--- config.mk ---
export PLATFORM = ihp-sg13g2
export DESIGN_NAME = uart_tx_serializer_flat
export DESIGN_NICKNAME = d
export VERILOG_FILES = /design/src/rtl/uart_tx_serializer_if.sv /design/src/rtl/uart_tx_serializer.sv /design/src/flat_wrapper.sv
export SDC_FILE = /design/constraint.sdc
export NUM_CORES = 1
export LEC_CHECK = 0
export BUFFER_PORTS_ARGS = -buffer_cell sg13g2_buf_2
export CORE_UTILIZATION = 30
export DETAILED_ROUTE_END_ITERATION = 7
export SYNTH_ARGS = -nofsm -noshare
export SYNTH_HDL_FRONTEND = slang
export SYNTH_SLANG_ARGS = --single-unit
--- constraint.sdc ---
create_clock -name clk_i -period 1.43 [get_ports clk_i]
set_input_delay 0.286 -clock clk_i [delete_from_list [all_inputs] [get_ports clk_i]]
set_output_delay 0.286 -clock clk_i [all_outputs]
set_load 0.005 [all_outputs]
--- src/rtl/uart_tx_serializer_if.sv ---
`default_nettype none
// ============================================================================
// Module      : uart_tx_serializer_if
// Description : Byte-in / serial-out bundle of the UART transmit stage.
//               The master side (upstream enable logic) offers a byte with
//               valid_i. The slave side (serializer) reports ready_o and
//               busy_o and drives the serial line txd_o.
// Signals     : data_i  [7:0] byte to send
//               valid_i       data_i is valid
//               ready_o       serializer can accept a byte
//               busy_o        frame in progress
//               txd_o         serial line, idle high
// Revision    : 1.0 - initial release
// ============================================================================
interface uart_tx_serializer_if;
    logic [7:0] data_i;
    logic       valid_i;
    logic       ready_o;
    logic       busy_o;
    logic       txd_o;

    modport master (
        output data_i,
        output valid_i,
        input  ready_o,
        input  busy_o,
        input  txd_o
    );

    modport slave (
        input  data_i,
        input  valid_i,
        output ready_o,
        output busy_o,
        output txd_o
    );
endinterface
`default_nettype wire

--- src/rtl/uart_tx_serializer.sv ---
`default_nettype none
// ============================================================================
// Module      : uart_tx_serializer
// Description : UART transmit serializer. Accepts one byte per valid/ready
//               handshake and sends it as an 8N1 / 8E1 / 8O1 frame (one or
//               two stop bits) on a registered, idle-high serial output.
//               Bit timing comes from an internal baud divider.
// Ports       : clk_i    clock, posedge
//               rst_n_i  synchronous active-low reset
//               bus      uart_tx_serializer_if.slave
//                          data_i/valid_i in, ready_o/busy_o/txd_o out
// Revision    : 1.0 - initial release
// ============================================================================
module uart_tx_serializer #(
    parameter int CLK_FREQ  = 100_000_000,
    parameter int BAUD_RATE = 115_200,
    parameter int PARITY    = 0,           // 0 none, 1 odd, 2 even
    parameter int STOP_BITS = 1            // 1 or 2
) (
    input  wire logic              clk_i,
    input  wire logic              rst_n_i,
    uart_tx_serializer_if.slave    bus
);

    localparam int BAUD_DIV = (CLK_FREQ + BAUD_RATE / 2) / BAUD_RATE;
    localparam int CNT_W    = (BAUD_DIV > 1) ? $clog2(BAUD_DIV) : 1;
    localparam logic [CNT_W-1:0] BAUD_LAST = CNT_W'(BAUD_DIV - 1);
    localparam logic [2:0]       STOP_LAST = 3'(STOP_BITS - 1);

    if (STOP_BITS != 1 && STOP_BITS != 2) begin : g_bad_stop_bits
        $error("uart_tx_serializer: STOP_BITS must be 1 or 2");
    end
    if (BAUD_DIV < 2) begin : g_bad_baud_div
        $error("uart_tx_serializer: BAUD_DIV must be at least 2");
    end
    if (PARITY < 0 || PARITY > 2) begin : g_bad_parity
        $error("uart_tx_serializer: PARITY must be 0, 1 or 2");
    end

    typedef enum logic [2:0] {
        ST_IDLE   = 3'd0,
        ST_START  = 3'd1,
        ST_DATA   = 3'd2,
        ST_PARITY = 3'd3,
        ST_STOP   = 3'd4
    } state_t;

    state_t           state,     state_d;
    logic [CNT_W-1:0] baud_cnt,  baud_d;
    logic [2:0]       bit_idx,   bit_d;
    logic [7:0]       shift_reg, shift_d;
    logic             par_bit,   par_d;
    logic             txd,       txd_d;
    logic             bit_done;

    assign bit_done = (baud_cnt == BAUD_LAST);

    always_comb begin
        state_d = state;
        baud_d  = baud_cnt;
        bit_d   = bit_idx;
        shift_d = shift_reg;
        par_d   = par_bit;

        case (state)
            ST_IDLE: begin
                // Counter held at zero so the first start bit is a full period.
                baud_d = '0;
                bit_d  = '0;
                if (bus.valid_i) begin
                    state_d = ST_START;
                    shift_d = bus.data_i;
                    par_d   = (PARITY == 1) ? ~^bus.data_i : ^bus.data_i;
                end
            end
            ST_START: begin
                if (bit_done) begin
                    baud_d  = '0;
                    bit_d   = '0;
                    state_d = ST_DATA;
                end else begin
                    baud_d = baud_cnt + 1'b1;
                end
            end
            ST_DATA: begin
                if (bit_done) begin
                    baud_d  = '0;
                    shift_d = {1'b0, shift_reg[7:1]};
                    if (bit_idx == 3'd7) begin
                        bit_d   = '0;
                        state_d = (PARITY != 0) ? ST_PARITY : ST_STOP;
                    end else begin
                        bit_d = bit_idx + 3'd1;
                    end
                end else begin
                    baud_d = baud_cnt + 1'b1;
                end
            end
            ST_PARITY: begin
                if (bit_done) begin
                    baud_d  = '0;
                    bit_d   = '0;
                    state_d = ST_STOP;
                end else begin
                    baud_d = baud_cnt + 1'b1;
                end
            end
            ST_STOP: begin
                // bit_idx counts stop bits here.
                if (bit_done) begin
                    baud_d = '0;
                    if (bit_idx == STOP_LAST) begin
                        bit_d   = '0;
                        state_d = ST_IDLE;
                    end else begin
                        bit_d = bit_idx + 3'd1;
                    end
                end else begin
                    baud_d = baud_cnt + 1'b1;
                end
            end
            default: begin
                state_d = ST_IDLE;
                baud_d  = '0;
                bit_d   = '0;
            end
        endcase

        // Line level is decoded from the next state so txd is a flop output.
        case (state_d)
            ST_START:  txd_d = 1'b0;
            ST_DATA:   txd_d = shift_d[0];
            ST_PARITY: txd_d = par_d;
            default:   txd_d = 1'b1;
        endcase
    end

    always_ff @(posedge clk_i) begin
        if (!rst_n_i) begin
            state     <= ST_IDLE;
            baud_cnt  <= '0;
            bit_idx   <= '0;
            shift_reg <= '0;
            par_bit   <= 1'b0;
            txd       <= 1'b1;
        end else begin
            state     <= state_d;
            baud_cnt  <= baud_d;
            bit_idx   <= bit_d;
            shift_reg <= shift_d;
            par_bit   <= par_d;
            txd       <= txd_d;
        end
    end

    assign bus.ready_o = (state == ST_IDLE);
    assign bus.busy_o  = (state != ST_IDLE);
    assign bus.txd_o   = txd;

endmodule
`default_nettype wire

--- src/flat_wrapper.sv ---
// flat-port wrapper written by rule: the top's interface ports become plain ports
module uart_tx_serializer_flat 
#(
    parameter int CLK_FREQ  = 100_000_000,
    parameter int BAUD_RATE = 115_200,
    parameter int PARITY    = 0,                                   
    parameter int STOP_BITS = 1                     
)
  (clk_i, rst_n_i, bus_data_i, bus_valid_i, bus_ready_o, bus_busy_o, bus_txd_o);
  uart_tx_serializer_if bus_i ();
  input  wire logic clk_i;
  input  wire logic rst_n_i;
  input wire logic [$bits(bus_i.data_i)-1:0] bus_data_i;
  input wire logic [$bits(bus_i.valid_i)-1:0] bus_valid_i;
  output wire logic [$bits(bus_i.ready_o)-1:0] bus_ready_o;
  output wire logic [$bits(bus_i.busy_o)-1:0] bus_busy_o;
  output wire logic [$bits(bus_i.txd_o)-1:0] bus_txd_o;
  assign bus_i.data_i = bus_data_i;
  assign bus_i.valid_i = bus_valid_i;
  assign bus_ready_o = bus_i.ready_o;
  assign bus_busy_o = bus_i.busy_o;
  assign bus_txd_o = bus_i.txd_o;
  uart_tx_serializer #(.CLK_FREQ(CLK_FREQ), .BAUD_RATE(BAUD_RATE), .PARITY(PARITY), .STOP_BITS(STOP_BITS)) u_core (.clk_i(clk_i), .rst_n_i(rst_n_i), .bus(bus_i));
endmodule
# --- Yosys cells after proc, flatten, opt, wreduce, memory -nomap -nowiden ---
# Index checks and enable logic that the tools add are counted.
totals:
  word_cells: 54
  output_inout_bits: 3
  ff_bits: 26
  input_bits: 11
op_classes:
  bitwise_logic: 2
  n_addsub: 2
  reduce_logical: 10
  muxes: 20
  eq_ne: 13
ops:
  columns: ["operator", "n"]
  rows:
  - ["$mux 3", 12]
  - ["$mux 8", 2]
  - ["$pmux 8 s2", 1]
  - ["$pmux 3 s5", 1]
  - ["$eq 3x2->1 const B", 4]
  - ["$add 10x1->10 const B", 1]
  - ["$eq 10x10->1 const B", 1]
  - ["$pmux 3 s3", 1]
  - ["$reduce_xor 8->1", 1]
  - ["$eq 3x1->1 const B", 2]
  - ["$eq 3x3->1 const B", 2]
  - ["$logic_not 3->1", 2]
  - ["$ne 2x1->1 const B", 3]
  - ["$reduce_and 3->1", 2]
  - ["$reduce_or 4->1", 1]
  - ["$add 3x1->3 const B", 1]
  - ["$pmux 1 s3", 1]
  - ["$reduce_bool 3->1", 1]
  - ["$reduce_or 3->1", 1]
  - ["$mux 1", 2]
  - ["$ne 2x2->1 const B", 1]
  - ["$not 1->1", 2]
  - ["$reduce_bool 2->1", 1]
  - ["$reduce_or 2->1", 1]

# --- Depth between registers and ports, before layout ---
# Gate-level depths: netlist of the first run.
depth:
  ltp_word: 6
  ltp_mapped: 8
  mapped_depth_nobuf: 7

# --- Worst setup path before layout of the first run ---
# No wires, ideal clock.
synth_timing:
  path_kind: "register to register"
  start: "register u_core.baud_cnt[6]"
  end: "register u_core.txd, in the netlist u_core.bus.txd_o"
  slack_ns: 0.402
  arrival_ns: 0.904
  required_ns: 1.306
  synth_period_minus_slack_ns: 1.028
  n_path_buf: 1
  stages_incl_launch_ff: 7
  cell_sequence: "dfrbpq_1 > and4_1 > and4_1 > buf_8 > nand2_2 > a221oi_1 > o21ai_1"
synth_via:
  elab_chain_len: 5
  elab_cells_between_ends: 12
  cone_classes: "eq/ne: 4; mux: 8"
synth_lines:
  columns: ["element", "line", "source"]
  rows:
  - ["from (decl)", "uart_tx_serializer.sv:49", "logic [CNT_W-1:0] baud_cnt, baud_d;"]
  - ["from (signal assigned)", "uart_tx_serializer.sv:148", "baud_cnt <= baud_d;"]
  - ["$eq 10x10->1 (*)", "uart_tx_serializer.sv:56", "assign bit_done = (baud_cnt == BAUD_LAST);"]
  - ["$mux 3, on equally long branches", null, null]
  - ["$pmux 3 s5", "uart_tx_serializer.sv:65", "case (state)"]
  - ["$eq 3x2->1 / $eq 3x1->1 (equally long branches)", "uart_tx_serializer.sv:130", "case (state_d)"]
  - ["$pmux 1 s3 (*)", "uart_tx_serializer.sv:130", null]
  - ["to (signal assigned)", "uart_tx_serializer.sv:152", "txd <= txd_d;"]
  - ["to (decl)", "uart_tx_serializer.sv:53", "logic txd, txd_d;"]
# Mark *: on every way between the ends. The rest lies on a longest branch, timed or not. The select of a mux whose other input is x is not followed.
# A chain may end at the register's enable or synchronous reset.

# --- Final worst setup path of the first run ---
# Ends and elaborated chain as after synthesis.

==> results of run 1 <==
==> cell usage after synthesis <==
cell / n / share of area [%]
o21ai_1: 6 / 2.1
inv_2: 2 / 0.55
a21o_1: 1 / 0.48
nor2b_1: 1 / 0.34
and2_1: 8 / 2.7
a221oi_1: 1 / 0.55
nand4_1: 7 / 2.9
and4_1: 2 / 1.1
nand2_1: 18 / 4.9
a21oi_1: 15 / 5.1
nand3_1: 3 / 1.0
nor2_2: 5 / 2.1
xnor2_1: 13 / 7.1
and3_1: 2 / 0.96
mux2_2: 1 / 0.76
xor2_1: 5 / 2.7
buf_8: 1 / 0.89
a22oi_1: 7 / 2.9
nand2_2: 3 / 1.2
nor2b_2: 2 / 0.96
buf_1: 2 / 0.55
mux2_1: 1 / 0.69
inv_1: 6 / 1.2
buf_2: 1 / 0.34
nor3_1: 3 / 1.0
tiehi: 1 / 0.27
dfrbpq_1: 26 / 48
nand2b_1: 3 / 1.0
a21oi_2: 1 / 0.55
nor2_1: 17 / 4.7
==> cell type report <==
class	instances	share of cell area [%]
tie cells	26	6.27
inverters	8	1.57
clock buffers	5	2.41
repair buffers	17	4.89
clock inverters	2	0.362
flip-flops and latches	26	42.3
multi-input cells	125	42.2
==> worst paths after layout <==
| path | endpoint | slack, ns | start | cells past startpoint |
|---|---|---|---|---|
| worst max register to register | u_core.bus.txd_o$_SDFF_PN1_ | 0.26 | u_core.baud_cnt[6]$_SDFF_PP0_ | 5 |
| worst min-delay path | u_core.shift_reg[7]$_SDFFE_PN0P_ | 0.28 | bus_data_i[7] | 3 |
| worst max-delay path | u_core.bus.txd_o$_SDFF_PN1_ | 0.26 | u_core.baud_cnt[6]$_SDFF_PP0_ | 5 |
| worst min register to register | u_core.shift_reg[5]$_SDFFE_PN0P_ | 0.30 | u_core.shift_reg[5]$_SDFFE_PN0P_ | 2 |
==> per-stage QoR <==
stage	utilization, %	power, mW	setup WS (ns)	hold slack, ns	area (um2)
3_5_place_dp	34.4	1.14	0.292	0.291	2920
4_1_cts	35.4	1.42	0.270	0.270	3010
5_1_grt	35.4	1.47	0.180	0.279	3010
6_report	35.4	1.42	0.261	0.276	3010
2_1_floorplan	-	1.11	0.402	0.274	2830
3_3_place_gp	34.4	1.14	0.317	0.290	2920
==> routing by layer <==
metal   share of wire (%)  routed length [um]  vias up  GRT usage, %
Metal3                 43                1720        8          5.70
Metal1                  -                   -      641             -
Metal4               0.63                  25        0             0
Metal5                  0                   0        -             0
Metal2                 56                2220      485          8.73
==> where the power goes <==
part           internal, mW  switching [mW]
sequential             1.01          0.0112
clock                 0.133           0.151
combinational        0.0461          0.0614
total                  1.19           0.223
==> cells by family after synthesis <==
logic type | share of synthesized area [%]
mux | 1.44
flops | 48.2
other cells | 0.275
compound gates | 11.7
buf+inv | 3.57
xor+xnor | 9.88
simple gates | 25.0
==> worst min-delay path, stage by stage <==
cell     delay (ns)
buf_2          0.06
nand2_1        0.03
a21oi_1        0.05
==> results by group, run 1 <==
Place
  – Count of input and output buffers: 13
  – Gpl congestion: 0.447
  – Placed Cells: a little over 200
  – Dpl hpwl: 3130 um

Floorplanning
  – Core area: roughly 8500 um2
  – Die H: 129 um
  – TAP cells: 0
  – Row count: 24
  – Die area: 16600 um2
  – Initial Utilization: between 30% and 40%
  – Die width: 129 um
  – I/O pins: 14

STA
  – Ratio of final minimum period to clock period: 81.8%
  – Final setup vio count: 0
  – RSZ-0062 raised after global routing: no
  – Worst slew margin: 92.6%
  – Worst-Margin Slew: about 0.19 ns
  – Pins over their fanout limit: 0
  – Worst Skew: approximately 0.0033 ns
  – Setup TNS: 0 ns
  – Highest Clock Rate: 855 MHz
  – Max Slew Vio Count: 0
  – Period minus WS final: around 1.2 ns
  – Final hold vios: 0

Setup path
  – Critical path class: register to register
  – WP data arrival: 1.23 ns
  – CP bufs+invs: 1
  – Critical Path Source Type: register
  – Crit end category: register
  – CP Cell Sequence: and4_1 -> and4_1 -> buf_1 -> o21ai_1 -> o21ai_1
  – Max stage delay on crit path: 0.26 ns
  – Crit path required time: 1.49 ns
  – Slowest CP cell: and4_1
  – Max FO, Critical Path: 6
  – Delay-heaviest family, CP: simple AND/OR/NAND/NOR gates

Finish
  – Final nets: 220
  – Most frequent cells in the layout: dfrbpq_1 (26), tiehi (26), nand2_1 (18), nor2_1 (17), a21oi_1 (15)
  – Finished Layout Cells: between 200 and 250
  – FILL cells: between 500 and 600
  – Area grow syn2layout: 13.8%
  – Fraction of final layout cells with drive strength greater than 1: 15.3%
  – Largest register FFs: 10
  – FF/Latch Area: 1270 um2
  – Area of the multi-input gates: roughly 1300 um2
  – Antenna diode count: 0

Yosys
  – Post-synthesis sequential area ratio: 48.2%
  – Cell count after synthesis: approximately 160
  – Synth warnings: 1
  – Post-synthesis cell area: 2640 um2
  – Count of cell types in the netlist: 30
  – Register bit count reported by yosys: 26
  – Synthesized area per cell: 16.1 um2

Hold path
  – Tightest Hold Check Type: input pin to register

Clock tree
  – CTS tree: built
  – Clk Latency, worst-skew pair: 0.19 ns
  – # resized after CTS: 0
  – CTS root buf: buf_4
  – H-tree Lvls: 2
  – Clk slew on worst S/H paths: 0.05 ns
  – Setup Buffers After CTS: 0
  – Num CTS Buffers: 5
  – Clock sink count: 26
  – Clock Path Buffers: 2
  – CTS Hold Bufs: 0

Route
  – Detailed Route Iter0 Violations: 29
  – Drt drc: 0
  – Avg WL per Cell: 18.9 um
  – Via density per instance: ~5.4
  – Post-route ant nets: 0
  – Vias post-DR: 1134
  – Pre-antenna DRT Iters: 4
  – Post-Route WL: 3960 um

Run status
  – Status: finished, final reports clean

Global route
  – Initial antenna violation count: 0
  – Largest net degree at the start of global routing: 9
  – Vias in the first global route: 1201
  – Wire length of the first global-routing pass: ~6600 um
  – Grt total ovfl: 0
  – GRT Overall Usage: between 3 and 4%

Pwr
  – VDD IR-drop max: about 4.4 mV
  – Pleak: ~350 nW
  – Power Dens Cells: ~470 nW/um2

Job
  – MaxCap Viol Count: 0
Power figures use the tool's default switching activity.
==> inputs of run 2 (changes only) <==
- clock period: 1.43 -> 1.2 ns (I/O delays scaled with it)
==> run 2 against run 1 <==
Count of clock-buffer cells in the layout stayed put. Global-route usage is 0.22 points higher. First-iteration DRC count is 76% higher. Design area is 1.6% higher. Critical path type unchanged. Highest routed layer unchanged.
==> results by group, run 2 (same netlist as run 1, synthesis figures left out) <==
Floorplanning
  – Die width: 129 um (unchanged)
  – Die area: 16600 um2 (unchanged)
  – Die H: 129 um (unchanged)
  – TAP cells: 0 (unchanged)
  – Initial Utilization: 31.1% (unchanged)
  – I/O pins: 14 (unchanged)
  – Row count: 24 (unchanged)
  – Core area: 8490 um2 (unchanged)

Clock tree
  – H-tree Lvls: 2 (unchanged)
  – Clk slew on worst S/H paths: 0.05 ns (about the same)
  – CTS root buf: buf_4
  – Num CTS Buffers: 5 (unchanged)
  – CTS tree: built
  – Clock Path Buffers: 2 (unchanged)
  – Clk Latency, worst-skew pair: 0.20 ns (about the same)
  – Clock sink count: 26 (unchanged)
  – CTS Hold Bufs: 0 (unchanged)

Pwr
  – Pleak: 341 nW (-1.2%)
  – Power Dens Cells: 556 nW/um2 (+18%)
  – VDD IR-drop max: 3.42 mV (-23%)
  – Power consumption: 1.70 mW (+20%)

Setup path
  – Crit end category: register
  – WP data arrival: 1.20 ns (-0.03 ns)
  – Critical Path Source Type: register
  – Crit path required time: 1.27 ns (-0.22 ns)
  – Critical path class: register to register
  – Max FO, Critical Path: 6 (unchanged)

Route
  – Post-Route WL: 4170 um (+5.4%)
  – Detailed Route Iter0 Violations: 51 (+76%)
  – Pre-antenna DRT Iters: 4 (unchanged)
  – Post-route ant nets: 0 (unchanged)
  – Vias post-DR: 1149 (+1.3%)
  – Drt drc: 0 (unchanged)
  – Avg WL per Cell: 19.5 um (+3.0%)
  – Via density per instance: 5.37 (-1.0%)

Global route
  – Initial antenna violation count: 0 (unchanged)
  – Vias in the first global route: 1242 (+3.4%)
  – Grt total ovfl: 0 (unchanged)
  – Largest net degree at the start of global routing: 9 (unchanged)
  – Wire length of the first global-routing pass: 6860 um (+3.4%)
  – GRT Overall Usage: 3.74% (+0.22 points)

Finish
  – Commonest non-fill, non-tap cell in the layout: tiehi
  – Antenna diode count: 0 (unchanged)
  – Final nets: 225 (+2.3%)
  – Fraction of final layout cells with drive strength greater than 1: 16.8% (+1.5 points)
  – Area grow syn2layout: 15.6%
  – Largest register FFs: 10 (unchanged)
  – Area of the multi-input gates: 1270 um2 (+0.14%)
  – FF/Latch Area: 1280 um2 (+0.14%)
  – FILL cells: 584 (+0.69%)
  – Most frequent cells in the layout: tiehi (26), dfrbpq_1 (25), nand2_1 (18), nor2_1 (17), a21oi_1 (15)

STA
  – Worst slew margin: 92.6% (about the same)
  – Worst-Margin Slew: 0.187 ns (+0.000217 ns)
  – Period minus WS final: 1.13 ns (-0.0389 ns)
  – Pins over their fanout limit: 0 (unchanged)
  – WHS: 0.228 ns (-0.0481 ns)
  – Worst Skew: 0.00488 ns (+0.00154 ns)
  – Final worst slack: 0.0697 ns (-0.191 ns)
  – Max Slew Vio Count: 0 (unchanged)
  – Final hold vios: 0 (unchanged)
  – Highest Clock Rate: 885 MHz (+3.4%)
  – RSZ-0062 raised after global routing: yes
  – Ratio of final minimum period to clock period: 94.2% (+12 points)
  – Final setup vio count: 0 (unchanged)

Place
  – DP Worst Slack: 0.0712 ns (-0.221 ns)
  – Count of input and output buffers: 13 (unchanged)
  – Dpl hpwl: 3370 um (+7.4%)
  – Gpl congestion: 0.447 (-0.11%)

Run status
  – Status: finished, final reports clean

Job
  – MaxCap Viol Count: 0 (unchanged)

Hold path
  – Tightest Hold Check Type: input pin to register
[run 2: routing by layer]
layer / vias up / routed length, um / global-route usage (%)
Metal2: 483 / 2380 / 9.62
Metal1: 651 / - / -
Metal3: 15 / 1730 / 5.79
Metal4: 0 / 66 / 0
Metal5: - / 0 / 0
[run 2: path summary, 6_finish.rpt]
check,cells after the start,start,slack (ns),endpoint
max,5,u_core.baud_cnt[8]$_SDFF_PP0_,0.07,u_core.bus.txd_o$_SDFF_PN1_
min,3,bus_data_i[7],0.23,u_core.shift_reg[7]$_SDFFE_PN0P_
max reg2reg,5,u_core.baud_cnt[8]$_SDFF_PP0_,0.07,u_core.bus.txd_o$_SDFF_PN1_
min reg2reg,2,u_core.shift_reg[5]$_SDFFE_PN0P_,0.30,u_core.shift_reg[5]$_SDFFE_PN0P_
[run 2: layout make-up]
| cell class | count | area share (%) |
|---|---|---|
| Timing Repair Buffer | 22 | 6.29 |
| Multi-Input combinational cell | 125 | 41.5 |
| Clock buffer | 5 | 2.37 |
| Inverter | 8 | 1.54 |
| Tie cell | 26 | 6.17 |
| Clock inverter | 2 | 0.356 |
| Sequential cell | 26 | 41.7 |
[run 2: per-stage QoR]
stage	utilization, %	setup TNS [ns]	cells	area [um2]
floorplan	-	0	189	2830
global placement	34.9	0	207	2960
detailed placement	34.9	0	207	2960
CTS	35.9	0	214	3050
global route	36.0	-0.00319	214	3060
finish	36.0	0	214	3060
[run 2: where the power goes]
| part | switching, mW | internal (mW) | total, mW |
|---|---|---|---|
| Clock | 0.187 | 0.159 | 0.346 |
| Sequential | 0.0129 | 1.21 | 1.22 |
| Combinational | 0.0746 | 0.0575 | 0.132 |
[run 2: worst max-delay path, stage by stage, from the launching register on]
cell and delay (ns):
dfrbpq_1 0.22, and4_1 0.19, and4_2 0.25, buf_1 0.14, o21ai_1 0.11, o21ai_1 0.10
[run 2: timing repair]
item	4_1_cts	5_1_grt
resized for setup	0	2
setup endpoints to repair	0	10
setup buffers	0	1
==> inputs of run 3 (changes only) <==
- CORE_UTILIZATION: 30 -> 40
==> run 3 against run 2 <==
Via count increased by 2.3%. Fmax increased by 0.94%. Clock skew decreased by 0.0011 ns. Non-clock buffer count unchanged. Design area increased by 0.36%. Count of clock-buffer cells in the layout unchanged. Critical path type unchanged. Largest cell class unchanged. Largest power group unchanged. Highest routed layer unchanged.
==> results by group, run 3 (same netlist as run 1, synthesis figures left out) <==
Run status
  – Status: finished, final reports clean

Route
  – Avg WL per Cell: 18.9 um (-3.2%)
  – Vias post-DR: 1176 (+2.3%)
  – Post-route ant nets: 0 (unchanged)
  – Pre-antenna DRT Iters: 4 (unchanged)
  – Drt drc: 0 (unchanged)
  – Post-Route WL: 4040 um (-3.2%)
  – Via density per instance: 5.50 (+2.3%)
  – Detailed Route Iter0 Violations: 50 (-2.0%)

Finish
  – Largest register FFs: 10 (unchanged)
  – Final design utilization: 47.9% (+12 points)
  – Antenna diode count: 0 (unchanged)
  – Fraction of final layout cells with drive strength greater than 1: 17.3% (+0.47 points)
  – Final nets: 225 (unchanged)
  – FILL cells: 402 (-31%)
  – Commonest non-fill, non-tap cell in the layout: tiehi
  – Area grow syn2layout: 16.1%
  – Most frequent cells in the layout: tiehi (26), dfrbpq_1 (25), nand2_1 (18), nor2_1 (17)
  – Finished Layout Cells: 214 (unchanged)

Pwr
  – Clock share of power: 20.6% (+0.2 points)
  – P_sw: 0.279 mW (+1.8%)
  – Part of the power in registers: 71.8% (about the same)
  – Pleak: 215 nW (-37%)
  – Switching share of power: 16.4% (+0.26 points)
  – Power consumption: 1.70 mW (+0.21%)
  – Comb power frac: 7.7% (about the same)
  – Power Dens Cells: 555 nW/um2 (-0.14%)
  – P_int: 1.42 mW (about the same)
  – VDD IR-drop max: 3.39 mV (-0.70%)

Setup path
  – Critical path class: register to register
  – Max FO, Critical Path: 7 (+1)
  – R2R Path End: u_core.bit_idx[1]$_SDFFE_PN0P_
  – WP data arrival: 1.19 ns (about the same)
  – Crit end category: register
  – Max stage delay on crit path: 0.23 ns (-0.02 ns)
  – R2R cell count: 5 (unchanged)
  – Critical path origin: u_core.baud_cnt[8]$_SDFF_PP0_
  – Reg2Reg Launch Point: u_core.baud_cnt[8]$_SDFF_PP0_
  – Critical Path Source Type: register
  – Slowest CP cell: and4_2
  – Crit path capture: u_core.bit_idx[1]$_SDFFE_PN0P_
  – R2r setup slk: 0.08 ns (about the same)
  – CP Cell Sequence: and4_1 -> and4_2 -> buf_2 -> nand4_1 -> a21oi_1
  – Crit path required time: 1.27 ns (about the same)

Place
  – Placed Cells: 206 (-0.48%)
  – DP Worst Slack: 0.0801 ns (+0.00894 ns)
  – Dpl hpwl: 3160 um (-6.1%)
  – Count of input and output buffers: 13 (unchanged)
  – Gpl congestion: 0.463 (+3.5%)

STA
  – Worst Skew: 0.00380 ns (-0.00108 ns)
  – Max Slew Vio Count: 0 (unchanged)
  – Pins over their fanout limit: 0 (unchanged)
  – Worst slew margin: 91.9% (-0.66 points)
  – Final setup vio count: 0 (unchanged)
  – Setup TNS: 0 ns (unchanged)
  – Final worst slack: 0.0802 ns (+0.0105 ns)
  – RSZ-0062 raised after global routing: no
  – Ratio of final minimum period to clock period: 93.3% (-0.88 points)
  – Highest Clock Rate: 893 MHz (+0.94%)
  – Final hold vios: 0 (unchanged)
  – Period minus WS final: 1.12 ns (-0.0105 ns)
  – Worst-Margin Slew: 0.203 ns (+0.0167 ns)

Global route
  – Initial antenna violation count: 0 (unchanged)
  – GRT Overall Usage: 4.36% (+0.62 points)
  – Largest net degree at the start of global routing: 9 (unchanged)
  – Wire length of the first global-routing pass: 6520 um (-5.0%)
  – Vias in the first global route: 1139 (-8.3%)
  – Grt total ovfl: 0 (unchanged)

Floorplanning
  – Die H: 116 um (-9.8%)
  – Die area: 13500 um2 (-19%)
  – TAP cells: 0 (unchanged)
  – Core area: 6400 um2 (-25%)
  – Die width: 116 um (-9.8%)
  – I/O pins: 14 (unchanged)
  – Initial Utilization: 41.3% (+10 points)
  – Row count: 21 (-13%)

Job
  – MaxCap Viol Count: 0 (unchanged)

Clock tree
  – H-tree Lvls: 2 (unchanged)
  – Clk slew on worst S/H paths: 0.05 ns (about the same)
  – Clock sink count: 26 (unchanged)
  – Num CTS Buffers: 5 (unchanged)
  – CTS root buf: buf_4
  – Clock Path Buffers: 2 (unchanged)
  – CTS tree: built
  – CTS Hold Bufs: 0 (unchanged)
  – Clk Latency, worst-skew pair: 0.20 ns (about the same)

Hold path
  – Tightest Hold Check Type: input pin to register
==> run 3: cell count changes in the layout (fill, tap and decap cells not counted) <==
cell   previous run  this run
buf_8             0         1
buf_4             6         5
buf_1             7         6
buf_2            14        15
==> run 3: per-stage QoR <==
step,hold slack (ns),instance area (um2)
5_1_grt,0.214,3070
4_1_cts,0.213,3040
3_3_place_gp,0.290,2960
6_report,0.219,3070
3_5_place_dp,0.292,2960
2_1_floorplan,0.274,2830
==> run 3: per-layer routing <==
| layer | GRT usage [%] | wire [um] | vias to the layer above | part of all wire, % |
|---|---|---|---|---|
| Metal5 | 0 | 0 | - | 0 |
| Metal4 | 0 | 45 | 0 | 1.1 |
| Metal3 | 6.81 | 1800 | 12 | 45 |
| Metal2 | 11.2 | 2200 | 512 | 54 |
| Metal1 | - | - | 652 | - |
==> run 3: worst min path at each step <==
stage / startpoint / end / slack, ns / cells past startpoint
floorplan: u_core.shift_reg[3]$_SDFFE_PN0P_ / u_core.shift_reg[3]$_SDFFE_PN0P_ / 0.27 / 2
global placement: u_core.shift_reg[2]$_SDFFE_PN0P_ / u_core.shift_reg[2]$_SDFFE_PN0P_ / 0.29 / 2
detailed placement: u_core.shift_reg[2]$_SDFFE_PN0P_ / u_core.shift_reg[2]$_SDFFE_PN0P_ / 0.29 / 2
CTS: bus_data_i[7] / u_core.shift_reg[7]$_SDFFE_PN0P_ / 0.21 / 3
global route: rst_n_i / u_core.state[0]$_SDFF_PN0_ / 0.21 / 2
finish: bus_data_i[7] / u_core.shift_reg[7]$_SDFFE_PN0P_ / 0.22 / 3
==> run 3: worst max-delay path: cells and delay by family (launching register included) <==
family,cells,cell delay [ns]
compound gates,1,0.10
flops,1,0.22
simple gates,3,0.54
buf+inv,1,0.14
==> run 3: what timing repair did <==
| item | CTS | global route |
|---|---|---|
| gates resized for setup | 0 | 2 |
| setup buffers | 0 | 1 |
| endpoints found under the setup margin | 0 | 9 |
==> run 3: power by group through the flow <==
stage | combinational [mW] | sequential, mW | clock (mW)
finish | 0.130 | 1.22 | 0.350
global route | 0.147 | 1.22 | 0.401
CTS | 0.130 | 1.22 | 0.366
detailed placement | 0.129 | 1.24 | 0
global placement | 0.129 | 1.24 | 0
floorplan | 0.0885 | 1.23 | 0
==> run 3: layout make-up <==
class	count	area, um2	share of cell area (%)
tie	26	189	6.15
timing repair buffer	22	203	6.62
clock buffer	5	72.6	2.37
inverter	8	47.2	1.54
sequential	26	1280	41.6
clock inverter	2	10.9	0.355
multi-input combinational	125	1270	41.4
